===== src/rtl/i3c_exit_generator_pkg.sv =====
// Shared definitions for the I3C HDR Exit / HDR Restart pattern generator:
// state encodings, fall counts and the per-state bus drive table.
package i3c_exit_generator_pkg;

    typedef enum logic [2:0] {
        ST_IDLE     = 3'd0,
        ST_PREP     = 3'd1,
        ST_FALL     = 3'd2,
        ST_RISE     = 3'd3,
        ST_STOP_SCL = 3'd4,
        ST_STOP_SDA = 3'd5,
        ST_RS_SCL   = 3'd6
    } state_t;

    localparam int EXIT_FALLS    = 4;
    localparam int RESTART_FALLS = 2;

    typedef struct packed {
        logic scl;
        logic sda;
        logic oena;
    } bus_t;

    localparam bus_t BUS_IDLE     = '{scl: 1'b1, sda: 1'b1, oena: 1'b0};
    localparam bus_t BUS_PREP     = '{scl: 1'b0, sda: 1'b1, oena: 1'b1};
    localparam bus_t BUS_FALL     = '{scl: 1'b0, sda: 1'b0, oena: 1'b1};
    localparam bus_t BUS_RISE     = '{scl: 1'b0, sda: 1'b1, oena: 1'b1};
    localparam bus_t BUS_STOP_SCL = '{scl: 1'b1, sda: 1'b0, oena: 1'b1};
    localparam bus_t BUS_STOP_SDA = '{scl: 1'b1, sda: 1'b1, oena: 1'b1};
    localparam bus_t BUS_RS_SCL   = '{scl: 1'b1, sda: 1'b1, oena: 1'b1};

    function automatic bus_t bus_for(state_t s);
        bus_t b;
        case (s)
            ST_PREP:     b = BUS_PREP;
            ST_FALL:     b = BUS_FALL;
            ST_RISE:     b = BUS_RISE;
            ST_STOP_SCL: b = BUS_STOP_SCL;
            ST_STOP_SDA: b = BUS_STOP_SDA;
            ST_RS_SCL:   b = BUS_RS_SCL;
            default:     b = BUS_IDLE;
        endcase
        return b;
    endfunction

endpackage


===== src/rtl/i3c_exit_generator_phase_timer.sv =====
// Phase timer: counts PHASE_CLKS cycles per bus phase; `last` flags the final
// cycle of the phase. `restart` zeroes the count on any state change.
module i3c_exit_phase_timer #(
    parameter int PHASE_CLKS = 4
) (
    input  logic clk,
    input  logic RSTn,
    input  logic restart,
    output logic last
);

    localparam int W = $clog2(PHASE_CLKS + 1);
    localparam logic [W-1:0] LAST_CNT = W'(PHASE_CLKS - 1);

    logic [W-1:0] cnt;

    always_ff @(posedge clk or negedge RSTn) begin
        if (!RSTn) begin
            cnt <= '0;
        end else if (restart || last) begin
            cnt <= '0;
        end else begin
            cnt <= cnt + 1'b1;
        end
    end

    assign last = (cnt == LAST_CNT);

endmodule


===== src/rtl/i3c_exit_generator.sv =====
// Controller-side I3C HDR Exit / HDR Restart pin pattern generator.
// Optional SDA readback check: define I3C_EXIT_SDA_CHECK_EN.
module i3c_exit_generator
    import i3c_exit_generator_pkg::*;
#(
    parameter logic [2:0] ENA_HDR    = 3'b000,
    parameter int         PHASE_CLKS = 4
) (
    input  logic       clk,
    input  logic       RSTn,
    input  logic       req_exit,
    input  logic       req_restart,
    input  logic       pin_SDA_in,
    output logic       busy,
    output logic       done,
    output logic       pin_SCL_out,
    output logic       pin_SCL_oena,
    output logic       pin_SDA_out,
    output logic       pin_SDA_oena,
    output logic       err_sda,
    output logic [2:0] dbg_state
);

    // fall_cnt is 2 bits wide, so the fourth fall of an exit wraps it to 0.
    localparam logic [1:0] EXIT_DONE_CNT    = 2'(EXIT_FALLS);
    localparam logic [1:0] RESTART_DONE_CNT = 2'(RESTART_FALLS);

    state_t     state, state_nx;
    logic       mode_rs, mode_rs_nx;
    logic [1:0] fall_cnt, fall_cnt_nx;
    logic       accept;
    logic       done_nx;
    logic       phase_last;
    bus_t       bus_nx;

    i3c_exit_phase_timer #(
        .PHASE_CLKS(PHASE_CLKS)
    ) u_phase_timer (
        .clk    (clk),
        .RSTn   (RSTn),
        .restart((state == ST_IDLE) || (state_nx != state)),
        .last   (phase_last)
    );

    always_comb begin
        state_nx    = state;
        mode_rs_nx  = mode_rs;
        fall_cnt_nx = fall_cnt;
        accept      = 1'b0;
        done_nx     = 1'b0;
        case (state)
            ST_IDLE: begin
                if (req_exit) begin
                    accept      = 1'b1;
                    mode_rs_nx  = 1'b0;
                    fall_cnt_nx = 2'd0;
                    state_nx    = ST_PREP;
                end else if (req_restart && (ENA_HDR != 3'b000)) begin
                    accept      = 1'b1;
                    mode_rs_nx  = 1'b1;
                    fall_cnt_nx = 2'd0;
                    state_nx    = ST_PREP;
                end
            end
            ST_PREP: begin
                if (phase_last) begin
                    state_nx    = ST_FALL;
                    fall_cnt_nx = fall_cnt + 2'd1;
                end
            end
            ST_FALL: begin
                if (phase_last) begin
                    if (!mode_rs && (fall_cnt == EXIT_DONE_CNT)) begin
                        state_nx = ST_STOP_SCL;
                    end else begin
                        state_nx = ST_RISE;
                    end
                end
            end
            ST_RISE: begin
                if (phase_last) begin
                    if (mode_rs && (fall_cnt == RESTART_DONE_CNT)) begin
                        state_nx = ST_RS_SCL;
                    end else begin
                        state_nx    = ST_FALL;
                        fall_cnt_nx = fall_cnt + 2'd1;
                    end
                end
            end
            ST_STOP_SCL: begin
                if (phase_last) begin
                    state_nx = ST_STOP_SDA;
                end
            end
            ST_STOP_SDA, ST_RS_SCL: begin
                if (phase_last) begin
                    state_nx = ST_IDLE;
                    done_nx  = 1'b1;
                end
            end
            default: state_nx = ST_IDLE;
        endcase
    end

    assign bus_nx = bus_for(state_nx);

    always_ff @(posedge clk or negedge RSTn) begin
        if (!RSTn) begin
            state        <= ST_IDLE;
            mode_rs      <= 1'b0;
            fall_cnt     <= 2'd0;
            busy         <= 1'b0;
            done         <= 1'b0;
            pin_SCL_out  <= 1'b1;
            pin_SDA_out  <= 1'b1;
            pin_SCL_oena <= 1'b0;
            pin_SDA_oena <= 1'b0;
        end else begin
            state        <= state_nx;
            mode_rs      <= mode_rs_nx;
            fall_cnt     <= fall_cnt_nx;
            busy         <= (state_nx != ST_IDLE);
            done         <= done_nx;
            pin_SCL_out  <= bus_nx.scl;
            pin_SDA_out  <= bus_nx.sda;
            pin_SCL_oena <= bus_nx.oena;
            pin_SDA_oena <= bus_nx.oena;
        end
    end

`ifdef I3C_EXIT_SDA_CHECK_EN
    // Readback is judged on the settled last cycle of each phase only.
    always_ff @(posedge clk or negedge RSTn) begin
        if (!RSTn) begin
            err_sda <= 1'b0;
        end else if (accept) begin
            err_sda <= 1'b0;
        end else if ((state != ST_IDLE) && phase_last && pin_SDA_oena &&
                     (pin_SDA_in != pin_SDA_out)) begin
            err_sda <= 1'b1;
        end
    end
`else
    logic unused_sda_in;
    logic unused_accept;
    assign unused_sda_in = pin_SDA_in;
    assign unused_accept = accept;
    assign err_sda       = 1'b0;
`endif

    assign dbg_state = state;

endmodule


===== config.mk =====
export PLATFORM = asap7
export DESIGN_NAME = i3c_exit_generator
export DESIGN_NICKNAME = d
export VERILOG_FILES = /design/src/rtl/i3c_exit_generator_pkg.sv /design/src/rtl/i3c_exit_generator_phase_timer.sv /design/src/rtl/i3c_exit_generator.sv
export SDC_FILE = /design/constraint.sdc
export NUM_CORES = 1
export LEC_CHECK = 0
export ABC_AREA = 1
export BUFFER_PORTS_ARGS = -buffer_cell BUFx2_ASAP7_75t_R
export CELL_PAD_IN_SITES_DETAIL_PLACEMENT = 0
export CELL_PAD_IN_SITES_GLOBAL_PLACEMENT = 1
export CORE_MARGIN = 1
export CORE_UTILIZATION = 45
export CORNER = WC
export CTS_CLUSTER_SIZE = 12
export DETAILED_ROUTE_END_ITERATION = 6
export MAX_ROUTING_LAYER = M5
export PLACE_DENSITY = 0.86
export SETUP_SLACK_MARGIN = 20.0
export SLEW_MARGIN = 25
export SYNTH_ARGS = -nofsm -noshare
export SYNTH_HDL_FRONTEND = slang
export SYNTH_HIERARCHICAL = 1
export SYNTH_MINIMUM_KEEP_SIZE = 0
export SYNTH_SLANG_ARGS = --single-unit

===== constraint.sdc =====
# times in ps, capacitances in fF
create_clock -name clk -period 510 [get_ports clk]
set_input_delay 153 -clock clk [delete_from_list [all_inputs] [get_ports clk]]
set_output_delay 153 -clock clk [all_outputs]
set_load 2 [all_outputs]

## Word-level counts from Yosys, hierarchy flattened

Index checks and enable logic that the tools add are counted.

- $add $sub $neg: 2
- Multipliers: 0
- Div/mod/pow operators: 0
- Order comparisons: 0
- Equal/unequal tests: 17
- Shift-type cells: 0
- Mux-type cells: 14
- Bitwise logic cells: 0
- Reductions and logical operators: 11

Operators by type and width:

| operator | number |
|---|---|
| $mux W3 | 7 |
| $eq A3 B3 Y1 const B | 6 |
| $eq A3 B2 Y1 const B | 5 |
| $pmux W3 S5 | 1 |
| $pmux W3 S4 | 1 |
| $reduce_or A2 Y1 | 4 |
| $eq A3 B1 Y1 const B | 2 |
| $reduce_bool A3 Y1 | 2 |
| $mux W2 | 2 |
| $ne A2 B1 Y1 const B | 2 |
| $pmux W2 S2 | 1 |
| $reduce_and A4 Y1 | 1 |
| $add A3 B1 Y3 const B | 1 |
| $logic_not A3 Y1 | 1 |
| $ne A3 B3 Y1 | 1 |
| $add A2 B1 Y2 const B | 1 |
| $logic_not A2 Y1 | 1 |
| $logic_or A1 B1 Y1 | 2 |
| $mux W1 | 2 |
| $ne A2 B2 Y1 const B | 1 |

- Bits in registers: 13
- Latch bits: 0
- Memory bits (writable): 0
- Bits in read-only memories: 0
- Input port bits: 5
- Memories kept: 0

## Longest topological paths before layout

Gate-level depths: netlist of run 1.

- Word-level depth: 8
- Depth in mapped cells: 12
- Gate-level depth less buffers: 12

## Cells and area by module

The synthesis of run 1 kept the hierarchy.

Modules (own cells, without submodules):

| module | times used | cells each | area each (um^2) | sequential area each (um^2) |
|---|---|---|---|---|
| i3c_exit_generator | 1 | 83 | 11.897 | 3.412 |
| i3c_exit_phase_timer | 1 | 13 | 2.012 | 1.137 |

## Worst setup path after synthesis of run 1

OpenSTA, ideal clock, no wires.

- Kind: reg-to-reg
- From: register u_phase_timer.cnt[0]
- To: register u_phase_timer.cnt[2]
- Library setup time: 36.4 ps
- Arrival: 383.0 ps
- Required time: 473.6 ps
- Path slack: 90.7 ps
- Stages on the path, launching flop included: 12
- Period minus slack after synthesis: 419.3 ps
- Cells stage by stage: DFFASRHQNx1 INVx2 AND3x4 INVx4 NOR2x1 NOR3x1 NOR2x2 OA21x2 NAND2x2 INVx2 OAI21x1 NOR2x1

- Word-level cells in the longest chain between the ends: 7

Ends and longest elaborated chain:

| what | RTL line | text |
|---|---|---|
| start, declared | i3c_exit_generator_phase_timer.sv:15 | `logic [W-1:0] cnt;` |
| start signal, assigned | i3c_exit_generator_phase_timer.sv:23 | `cnt <= cnt + 1'b1;` |
| $eq A3 B2 Y1 * | i3c_exit_generator_phase_timer.sv:27 | `assign last = (cnt == LAST_CNT);` |
| via phase_last | i3c_exit_generator.sv:33 | `logic phase_last;` |
| $mux W3, on equally long branches | -- |  |
| $pmux W3 S5 | i3c_exit_generator.sv:51 | `case (state)` |
| $ne A3 B3 Y1 | i3c_exit_generator.sv:41 | `.restart((state == ST_IDLE) \|\| (state_nx != state)),` |
| $logic_or A1 B1 Y1 | i3c_exit_generator.sv:41 |  |
| $logic_or A1 B1 Y1 * | i3c_exit_generator_phase_timer.sv:20 | `end else if (restart \|\| last) begin` |
| $mux W3 * | i3c_exit_generator_phase_timer.sv:20 |  |

The timed path passes the listed nets; every way through them passes the cells marked *.
A chain may end at the register's enable or synchronous reset.

## Final worst setup path of run 1

- From: register state[2], in the netlist dbg_state[2]
- To: output port dbg_state[2]

RTL lines:

| what | RTL line | text |
|---|---|---|
| start, declared | i3c_exit_generator.sv:28 | `state_t state, state_nx;` |
| start signal, assigned | i3c_exit_generator.sv:119 | `state <= state_nx;` |
| end, declared | i3c_exit_generator.sv:21 | `output logic [2:0] dbg_state` |

No word-level cell between the ends.

==> flow_summary.yaml, run 1 <==
critical_path:
  crit_arrival_ps: 299
  r2r-end: "u_phase_timer/cnt[2]"
  reg2reg_depth: 11
  cp-start-kind: "register"
  regToRegSetupSlack_ps: 67
  crit_fanout: 9
  r2r-start: "u_phase_timer/cnt[0]"
  critPathKind: "reg -> out"
  crit_required_ps: 357
  end_kind: "output port"
grt:
  grt_overflow: 0
  grt_usage: 0.0601
  grt_pass1_vias: 780
  grt_max_degree: 13
  grt_pass1_wl_um: 340
timing:
  tns_ps: 0
  period_share: 0.886
  clock_skew_ps: 4.94
  period_needed_ps: 452
  slew_headroom: 0.544
  fmax_mhz: 2210
  final_hold_viol_count: 0
  tightest_slew_ps: 146
  rsz0062_at_grt: "false"
  drv_slew: 0
  setup_viol: 0
route:
  first_iter_violations: 29
  wl_m3_um: 99
  drt_pass1_iterations: 2
  drt-total-wl_um: 197
  drc: 0
  wl_m2_um: 77
  wl_per_cell_um: 1.25
  via_per_inst: 5.07
  routed.top_layer: "M5"
  via_count: 801
  drtAntennaViolNets: 0
  wl_m4_um: 12
min_path:
  min_to: "u_phase_timer/cnt[2]"
  hp-class: "reg -> reg"
  hold_start: "u_phase_timer/cnt[2]"
  worstHoldPathCells: 1
synthesis:
  yosys.area_share.simple: 0.429
  synthXorXnorAreaFrac: 0
  synth_fa_ha_area_frac: 0
  yosysSeqAreaShare: 0.327
  synth-seq-cells: 12
  synthCells: 96
  synth.avg_cell_area_um2: 0.145
  ys.flop_type: "DFFASRHQNx1"
  synth_area_um2: 13.9
  yosys.cell_types.count: 30
  yosysWarnings: 33
  synthArstFlopShare: 1.00
  synth_compound_area_frac: 0.0933
  synth_comb_area_leader: "simple AND/OR/NAND/NOR gates"
clock_network:
  htree_levels: 1
  root_buffer: "BUFx2"
  cts_buffers: 3
  clkLatencyLatePin_ps: 60
  clkTransAtPathRegs_ps: 36
  cts_resized: 0
  cts_tree: "built"
  cts_buffer_depth: 2
  postCtsHoldBufs: 0
  cts_num_sinks: 12
  cts_setup_buffers: 0
outcome:
  status: "completed"
floorplanning:
  die_height_um: 7.56
  io_pins: 15
  start_util: 0.468
  core_area_um2: 29.7
  std_cell_rows: 20
  dieArea_um2: 57.1
  dieWidth_um: 7.56
run:
  maxCapViolCount: 0
final_layout:
  n_antenna_cell: 0
  fin_nets: 124
  area_growth_syn_to_layout_pct: 15.9
  final_cells: 158
  drive_above_1_share: 0.441
  final_common_cell: "BUFx2"
  final_cell_mix: "BUFx2, DFFASRHQNx1, TIEHIx1, INVx1, NAND2x2"
place:
  dp_cells: 154
  place.gp.congestion: 0.508
  dp_hpwl_um: 161
  port_buffers: 11
pwr:
  power_uw: 154
  peakVddDrop_uv: 3970
  p_leak_nw: 154
  powerDensity_nw_per_um2: 9540
[through the flow]
| step | utilization | area [um2] | hold slack [ps] | setup slack (ps) |
|---|---|---|---|---|
| after global placement | 0.529 | 15.7 | 89.4 | 68.4 |
| after global routing | 0.542 | 16.1 | 90.3 | 49.4 |
| final | 0.542 | 16.1 | 89.6 | 58.2 |
| after floorplan | - | 14.3 | 85.8 | 90.7 |
| after CTS | 0.542 | 16.1 | 90.1 | 59.8 |
| after detailed placement | 0.529 | 15.7 | 90.0 | 63.6 |
[synthesized netlist by cell type, types with 3 or more instances]
cell,count,area share
AND2x2,4,0.025
AO21x1,4,0.025
BUFx2,3,0.016
DFFASRHQNx1,12,0.33
INVx1,10,0.031
INVx2,4,0.017
NAND2x1,5,0.031
NAND2x2,9,0.094
NAND3x1,3,0.035
NAND3x2,3,0.063
NOR2x1,7,0.044
NOR2x2,5,0.052
NOR3x1,3,0.035
[worst max path at each step]
| stage | slack [ps] | end | startpoint |
|---|---|---|---|
| 2_1_floorplan | 91 | u_phase_timer/cnt[2] | u_phase_timer/cnt[0] |
| 3_3_place_gp | 68 | u_phase_timer/cnt[2] | u_phase_timer/cnt[0] |
| 3_5_place_dp | 64 | u_phase_timer/cnt[2] | u_phase_timer/cnt[0] |
| 4_1_cts | 60 | dbg_state[2] | dbg_state[2] |
| 5_1_grt | 49 | u_phase_timer/cnt[2] | u_phase_timer/cnt[0] |
| 6_report | 58 | dbg_state[2] | dbg_state[2] |
[where the power goes]
group | leakage, nW | switching, mW | internal, mW | total (mW)
clock | 6.13 | 0.00710 | 0.00983 | 0.0169
combinational | 121 | 0.0605 | 0.0387 | 0.0993
sequential | 26.7 | 0.00807 | 0.0296 | 0.0377
[per-layer routing]
| metal | up-vias | GRT usage |
|---|---|---|
| M2 | 449 | 0.0950 |
| M5 | 0 | 0.0242 |
| M3 | 27 | 0.0945 |
| M6 | 0 | - |
| M7 | - | - |
| M4 | 6 | 0.0115 |
| M1 | 319 | - |
[worst max-delay path, stage by stage (launching register included)]
cell         delay, ps
DFFASRHQNx1        149
INVx6               42
BUFx2               46
[area by class of cell]
type | instances | area (um2)
fill | 180 | 13.6
multi-input combinational | 57 | 7.26
sequential | 12 | 4.55
inverter | 19 | 1.22
tap | 40 | 1.17
timing repair buffer | 13 | 0.962
tie | 13 | 0.569
clock buffer | 4 | 0.394
[flip-flops by register name (all words and copies together) (netlist names)]
name,flops
dbg_state,3
done,1
fall_cnt,2
pin_SCL_out,1
pin_SDA_oena,1
pin_SDA_out,1
u_phase_timer/cnt,3
[cells by family after synthesis]
| kind of cell | Yosys count |
|---|---|
| and+or+nand+nor | 45 |
| AOI/OAI and AO/OA | 12 |
| DFF | 12 |
| buffers and inverters | 24 |
| other | 3 |
(Power assumes the default switching activity.)
==> run 2: changes to the inputs <==
CTS_BUF_LIST = BUFx8_ASAP7_75t_R   (was not set)
==> flow_summary.yaml, run 2 (synthesis gave the netlist of run 1 again) <==
floorplanning:
  core_area_um2: 29.7
  dieArea_um2: 57.1
  dieWidth_um: 7.56
  std_cell_rows: 20
  io_pins: 15
  die_height_um: 7.56
  start_util: 0.468
route:
  drc: 0
  first_iter_violations: 6
  wl_per_cell_um: 1.24
  via_count: 784
  via_per_inst: 4.96
  drt_pass1_iterations: 3
  drtAntennaViolNets: 0
  drt-total-wl_um: 196
critical_path:
  cp-start-kind: "register"
  regToRegSetupSlack_ps: 68
  r2r-start: "u_phase_timer/cnt[0]"
  reg2reg_depth: 11
  critPathKind: "reg -> out"
  crit_arrival_ps: 291
  crit_required_ps: 357
  crit_fanout: 9
  end_kind: "output port"
  r2r-end: "u_phase_timer/cnt[2]"
grt:
  use_m3: 0.0972
  grt_overflow: 0
  grt_usage: 0.0601
  use_m2: 0.0937
  grt_max_degree: 13
  grt_pass1_vias: 779
  grt_util_m4: 0.0137
  grt_pass1_wl_um: 340
  top_usage_layer: "M3"
timing:
  drv_slew: 0
  setup_slack_ps: 65.7
  period_needed_ps: 444
  clock_skew_ps: 2.01
  tightest_slew_ps: 144
  slew_headroom: 0.551
  final_hold_viol_count: 0
  setup_viol: 0
  tns_ps: 0
  fmax_mhz: 2250
  rsz0062_at_grt: "false"
  period_share: 0.871
final_layout:
  n_antenna_cell: 0
  fin_util: 0.552
  fillCellCount: 182
  final_cell_mix: "DFFASRHQNx1, TIEHIx1, BUFx2, INVx1, NAND2x2"
  area_growth_syn_to_layout_pct: 18.1
  fin_nets: 124
  drive_above_1_share: 0.441
clock_network:
  cts_buffer_depth: 2
  cts_tree: "built"
  cts_buffers: 3
  cts_num_sinks: 12
  cts_resized: 0
  clkLatencyLatePin_ps: 60
  root_buffer: "BUFx8"
  htree_levels: 1
  postCtsHoldBufs: 0
  cts_setup_buffers: 0
  clkTransAtPathRegs_ps: 18
place:
  dp_hpwl_um: 161
  pre_cts_ws_ps: 63.6
  place.gp.congestion: 0.508
  port_buffers: 11
pwr:
  peakVddDrop_uv: 4950
  p_leak_nw: 161
  powerDensity_nw_per_um2: 10100
min_path:
  hp-class: "reg -> reg"
  worstHoldPathCells: 1
  hold_start: "u_phase_timer/cnt[2]"
  min_to: "u_phase_timer/cnt[2]"
outcome:
  status: "completed"
run:
  maxCapViolCount: 0
==> run 2: final cells by class <==
cell class	count	area, um2	area share
multi-input cells	57	7.26	0.442
clock buffers	4	0.700	0.0426
tie cells	13	0.569	0.0346
flip-flops and latches	12	4.55	0.277
repair buffers	13	0.962	0.0586
inverters	19	1.22	0.0745
well taps	40	1.17	0.0710
==> run 2: through the flow <==
stage	total power [mW]	cells	hold WS [ps]	cell area (um2)
finish	0.165	158	90.3	16.4
CTS	0.166	158	91.1	16.4
global placement	0.137	154	89.4	15.7
detailed placement	0.138	154	90.0	15.7
global route	0.172	158	95.3	16.4
floorplan	0.130	106	85.8	14.3
==> run 2: layer usage <==
| metal | part of all wire | wire, um |
|---|---|---|
| M2 | 0.38 | 74 |
| M3 | 0.52 | 101 |
| M4 | 0.066 | 13 |
| M5 | 0.031 | 6 |
| M6 | 0 | 0 |
| M7 | 0 | 0 |
==> run 2: worst max path at each step <==
stage / startpoint / to
2_1_floorplan: u_phase_timer/cnt[0] / u_phase_timer/cnt[2]
3_3_place_gp: u_phase_timer/cnt[0] / u_phase_timer/cnt[2]
3_5_place_dp: u_phase_timer/cnt[0] / u_phase_timer/cnt[2]
4_1_cts: u_phase_timer/cnt[0] / u_phase_timer/cnt[2]
5_1_grt: u_phase_timer/cnt[0] / u_phase_timer/cnt[2]
6_report: dbg_state[2] / dbg_state[2]
==> run 2: critical path: stages, from the launching register on <==
cell and delay [ps]:
DFFASRHQNx1 142, INVx6 42, BUFx2 45
==> run 2: power breakdown <==
| group | switching (mW) | leakage [nW] | internal, mW |
|---|---|---|---|
| Clock | 0.00738 | 13.2 | 0.0207 |
| Sequential | 0.00804 | 26.7 | 0.0298 |
| Combinational | 0.0605 | 121 | 0.0387 |
| Total | 0.0759 | 161 | 0.0891 |
==> run 3: changes to the inputs <==
CORE_UTILIZATION = 38   (was 45)
PLACE_DENSITY = 0.76   (was 0.86)
==> flow_summary.yaml, run 3 (synthesis gave the netlist of run 1 again) <==
timing:
  period_share: 0.871
  rsz0062_at_grt: "false"
  tightest_slew_ps: 145
  setup_slack_ps: 65.6
  clock_skew_ps: 1.51
  tns_ps: 0
  fmax_mhz: 2250
  final_hold_viol_count: 0
  slew_headroom: 0.547
  period_needed_ps: 444
  drv_slew: 0
  fin_hold_ws_ps: 93.1
  setup_viol: 0
route:
  wl_m2_um: 81
  first_iter_violations: 29
  wl_m3_um: 102
  wl_per_cell_um: 1.24
  via_count: 781
  drt-total-wl_um: 200
  drt_pass1_iterations: 3
  wl_m4_um: 8
  drc: 0
  via_per_inst: 4.85
  drtAntennaViolNets: 0
final_layout:
  final_cell_mix: "DFFASRHQNx1, TIEHIx1, BUFx2, INVx1, NAND2x2"
  area_growth_syn_to_layout_pct: 17.7
  fillCellCount: 198
  n_antenna_cell: 0
  final_cells: 161
  fin_nets: 124
  final_area_um2: 16.4
  drive_above_1_share: 0.436
clock_network:
  cts_buffers: 3
  clkLatencyLatePin_ps: 60
  postCtsHoldBufs: 0
  cts_buffer_depth: 2
  clkTransAtPathRegs_ps: 17
  root_buffer: "BUFx8"
  htree_levels: 1
  cts_resized: 0
  cts_setup_buffers: 0
  cts_tree: "built"
  cts_num_sinks: 12
critical_path:
  crit_path_end: "dbg_state[2]"
  r2r-start: "u_phase_timer/cnt[0]"
  reg2reg_depth: 11
  end_kind: "output port"
  crit_arrival_ps: 291
  regToRegSetupSlack_ps: 69
  r2r-end: "u_phase_timer/cnt[1]"
  cp-start-kind: "register"
  crit_required_ps: 357
  cp-startpoint: "dbg_state[2]"
  crit_fanout: 9
  critPathKind: "reg -> out"
floorplanning:
  die_height_um: 8.05
  dieArea_um2: 64.8
  io_pins: 15
  start_util: 0.391
  core_area_um2: 35.6
  std_cell_rows: 22
  dieWidth_um: 8.05
pwr:
  peakVddDrop_uv: 1720
  pwr-share-comb: 0.623
  powerDensity_nw_per_um2: 9730
  power_switching_uw: 75.2
  p_leak_nw: 158
  internal_power_uw: 84.0
  pwr-share-seq: 0.236
  switching_share: 0.472
  p_clk_frac: 0.141
outcome:
  status: "completed"
grt:
  grt_pass1_wl_um: 351
  grt_max_degree: 13
  grt_usage: 0.0566
  grt_pass1_vias: 807
  grt_overflow: 0
place:
  place_area_um2: 15.8
  dp_hpwl_um: 166
  dp_cells: 158
  pre_cts_ws_ps: 65.8
  port_buffers: 11
  place.gp.congestion: 0.502
min_path:
  hp-class: "reg -> reg"
run:
  maxCapViolCount: 0
## run 3: cell types whose count changed in the layout (fill, tap and decap cells not counted), sizes merged
cell | previous run | this run
BUF | 17 | 16
## run 3: critical path, stage by stage (launching register included)
cell	delay (ps)
DFFASRHQNx1	142
INVx6	41
BUFx2	46
## run 3: final cells by class
cell class | count | area, um2 | share of cell area
multi-input combinational | 57 | 7.26 | 0.443
sequential | 12 | 4.55 | 0.278
tap | 44 | 1.28 | 0.0784
tie | 13 | 0.569 | 0.0347
timing repair buffer | 13 | 0.962 | 0.0588
inverter | 19 | 1.22 | 0.0748
clock buffer | 3 | 0.525 | 0.0321
## run 3: layer usage
layer / track usage / vias to the layer above / part of all wire
M3: 0.0850 / 28 / 0.51
M5: 0.0245 / 0 / 0.040
M7: - / - / 0
M1: - / 318 / -
M2: 0.0948 / 427 / 0.41
M4: 0.00818 / 8 / 0.040
M6: - / 0 / 0
## run 3: power by group through the flow
stage	Clock [mW]	Combinational [mW]	Sequential [mW]
floorplan	0	0.0935	0.0369
global placement	0	0.0993	0.0380
detailed placement	0	0.100	0.0380
CTS	0.0228	0.100	0.0378
global route	0.0235	0.105	0.0383
finish	0.0225	0.0992	0.0377
## run 3: how the worst min path moves through the flow
stage,end,startpoint,depth (start not counted)
6_report,u_phase_timer/cnt[2],u_phase_timer/cnt[2],1
5_1_grt,u_phase_timer/cnt[2],u_phase_timer/cnt[2],1
4_1_cts,u_phase_timer/cnt[2],u_phase_timer/cnt[2],1
3_5_place_dp,u_phase_timer/cnt[2],u_phase_timer/cnt[2],1
3_3_place_gp,u_phase_timer/cnt[2],u_phase_timer/cnt[2],1
2_1_floorplan,u_phase_timer/cnt[2],u_phase_timer/cnt[2],1
## run 3: through the flow
stage	utilization	power [mW]
after CTS	0.460	0.161
after global placement	0.445	0.137
after global routing	0.460	0.166
after detailed placement	0.445	0.138
final	0.460	0.159
after floorplan	-	0.130
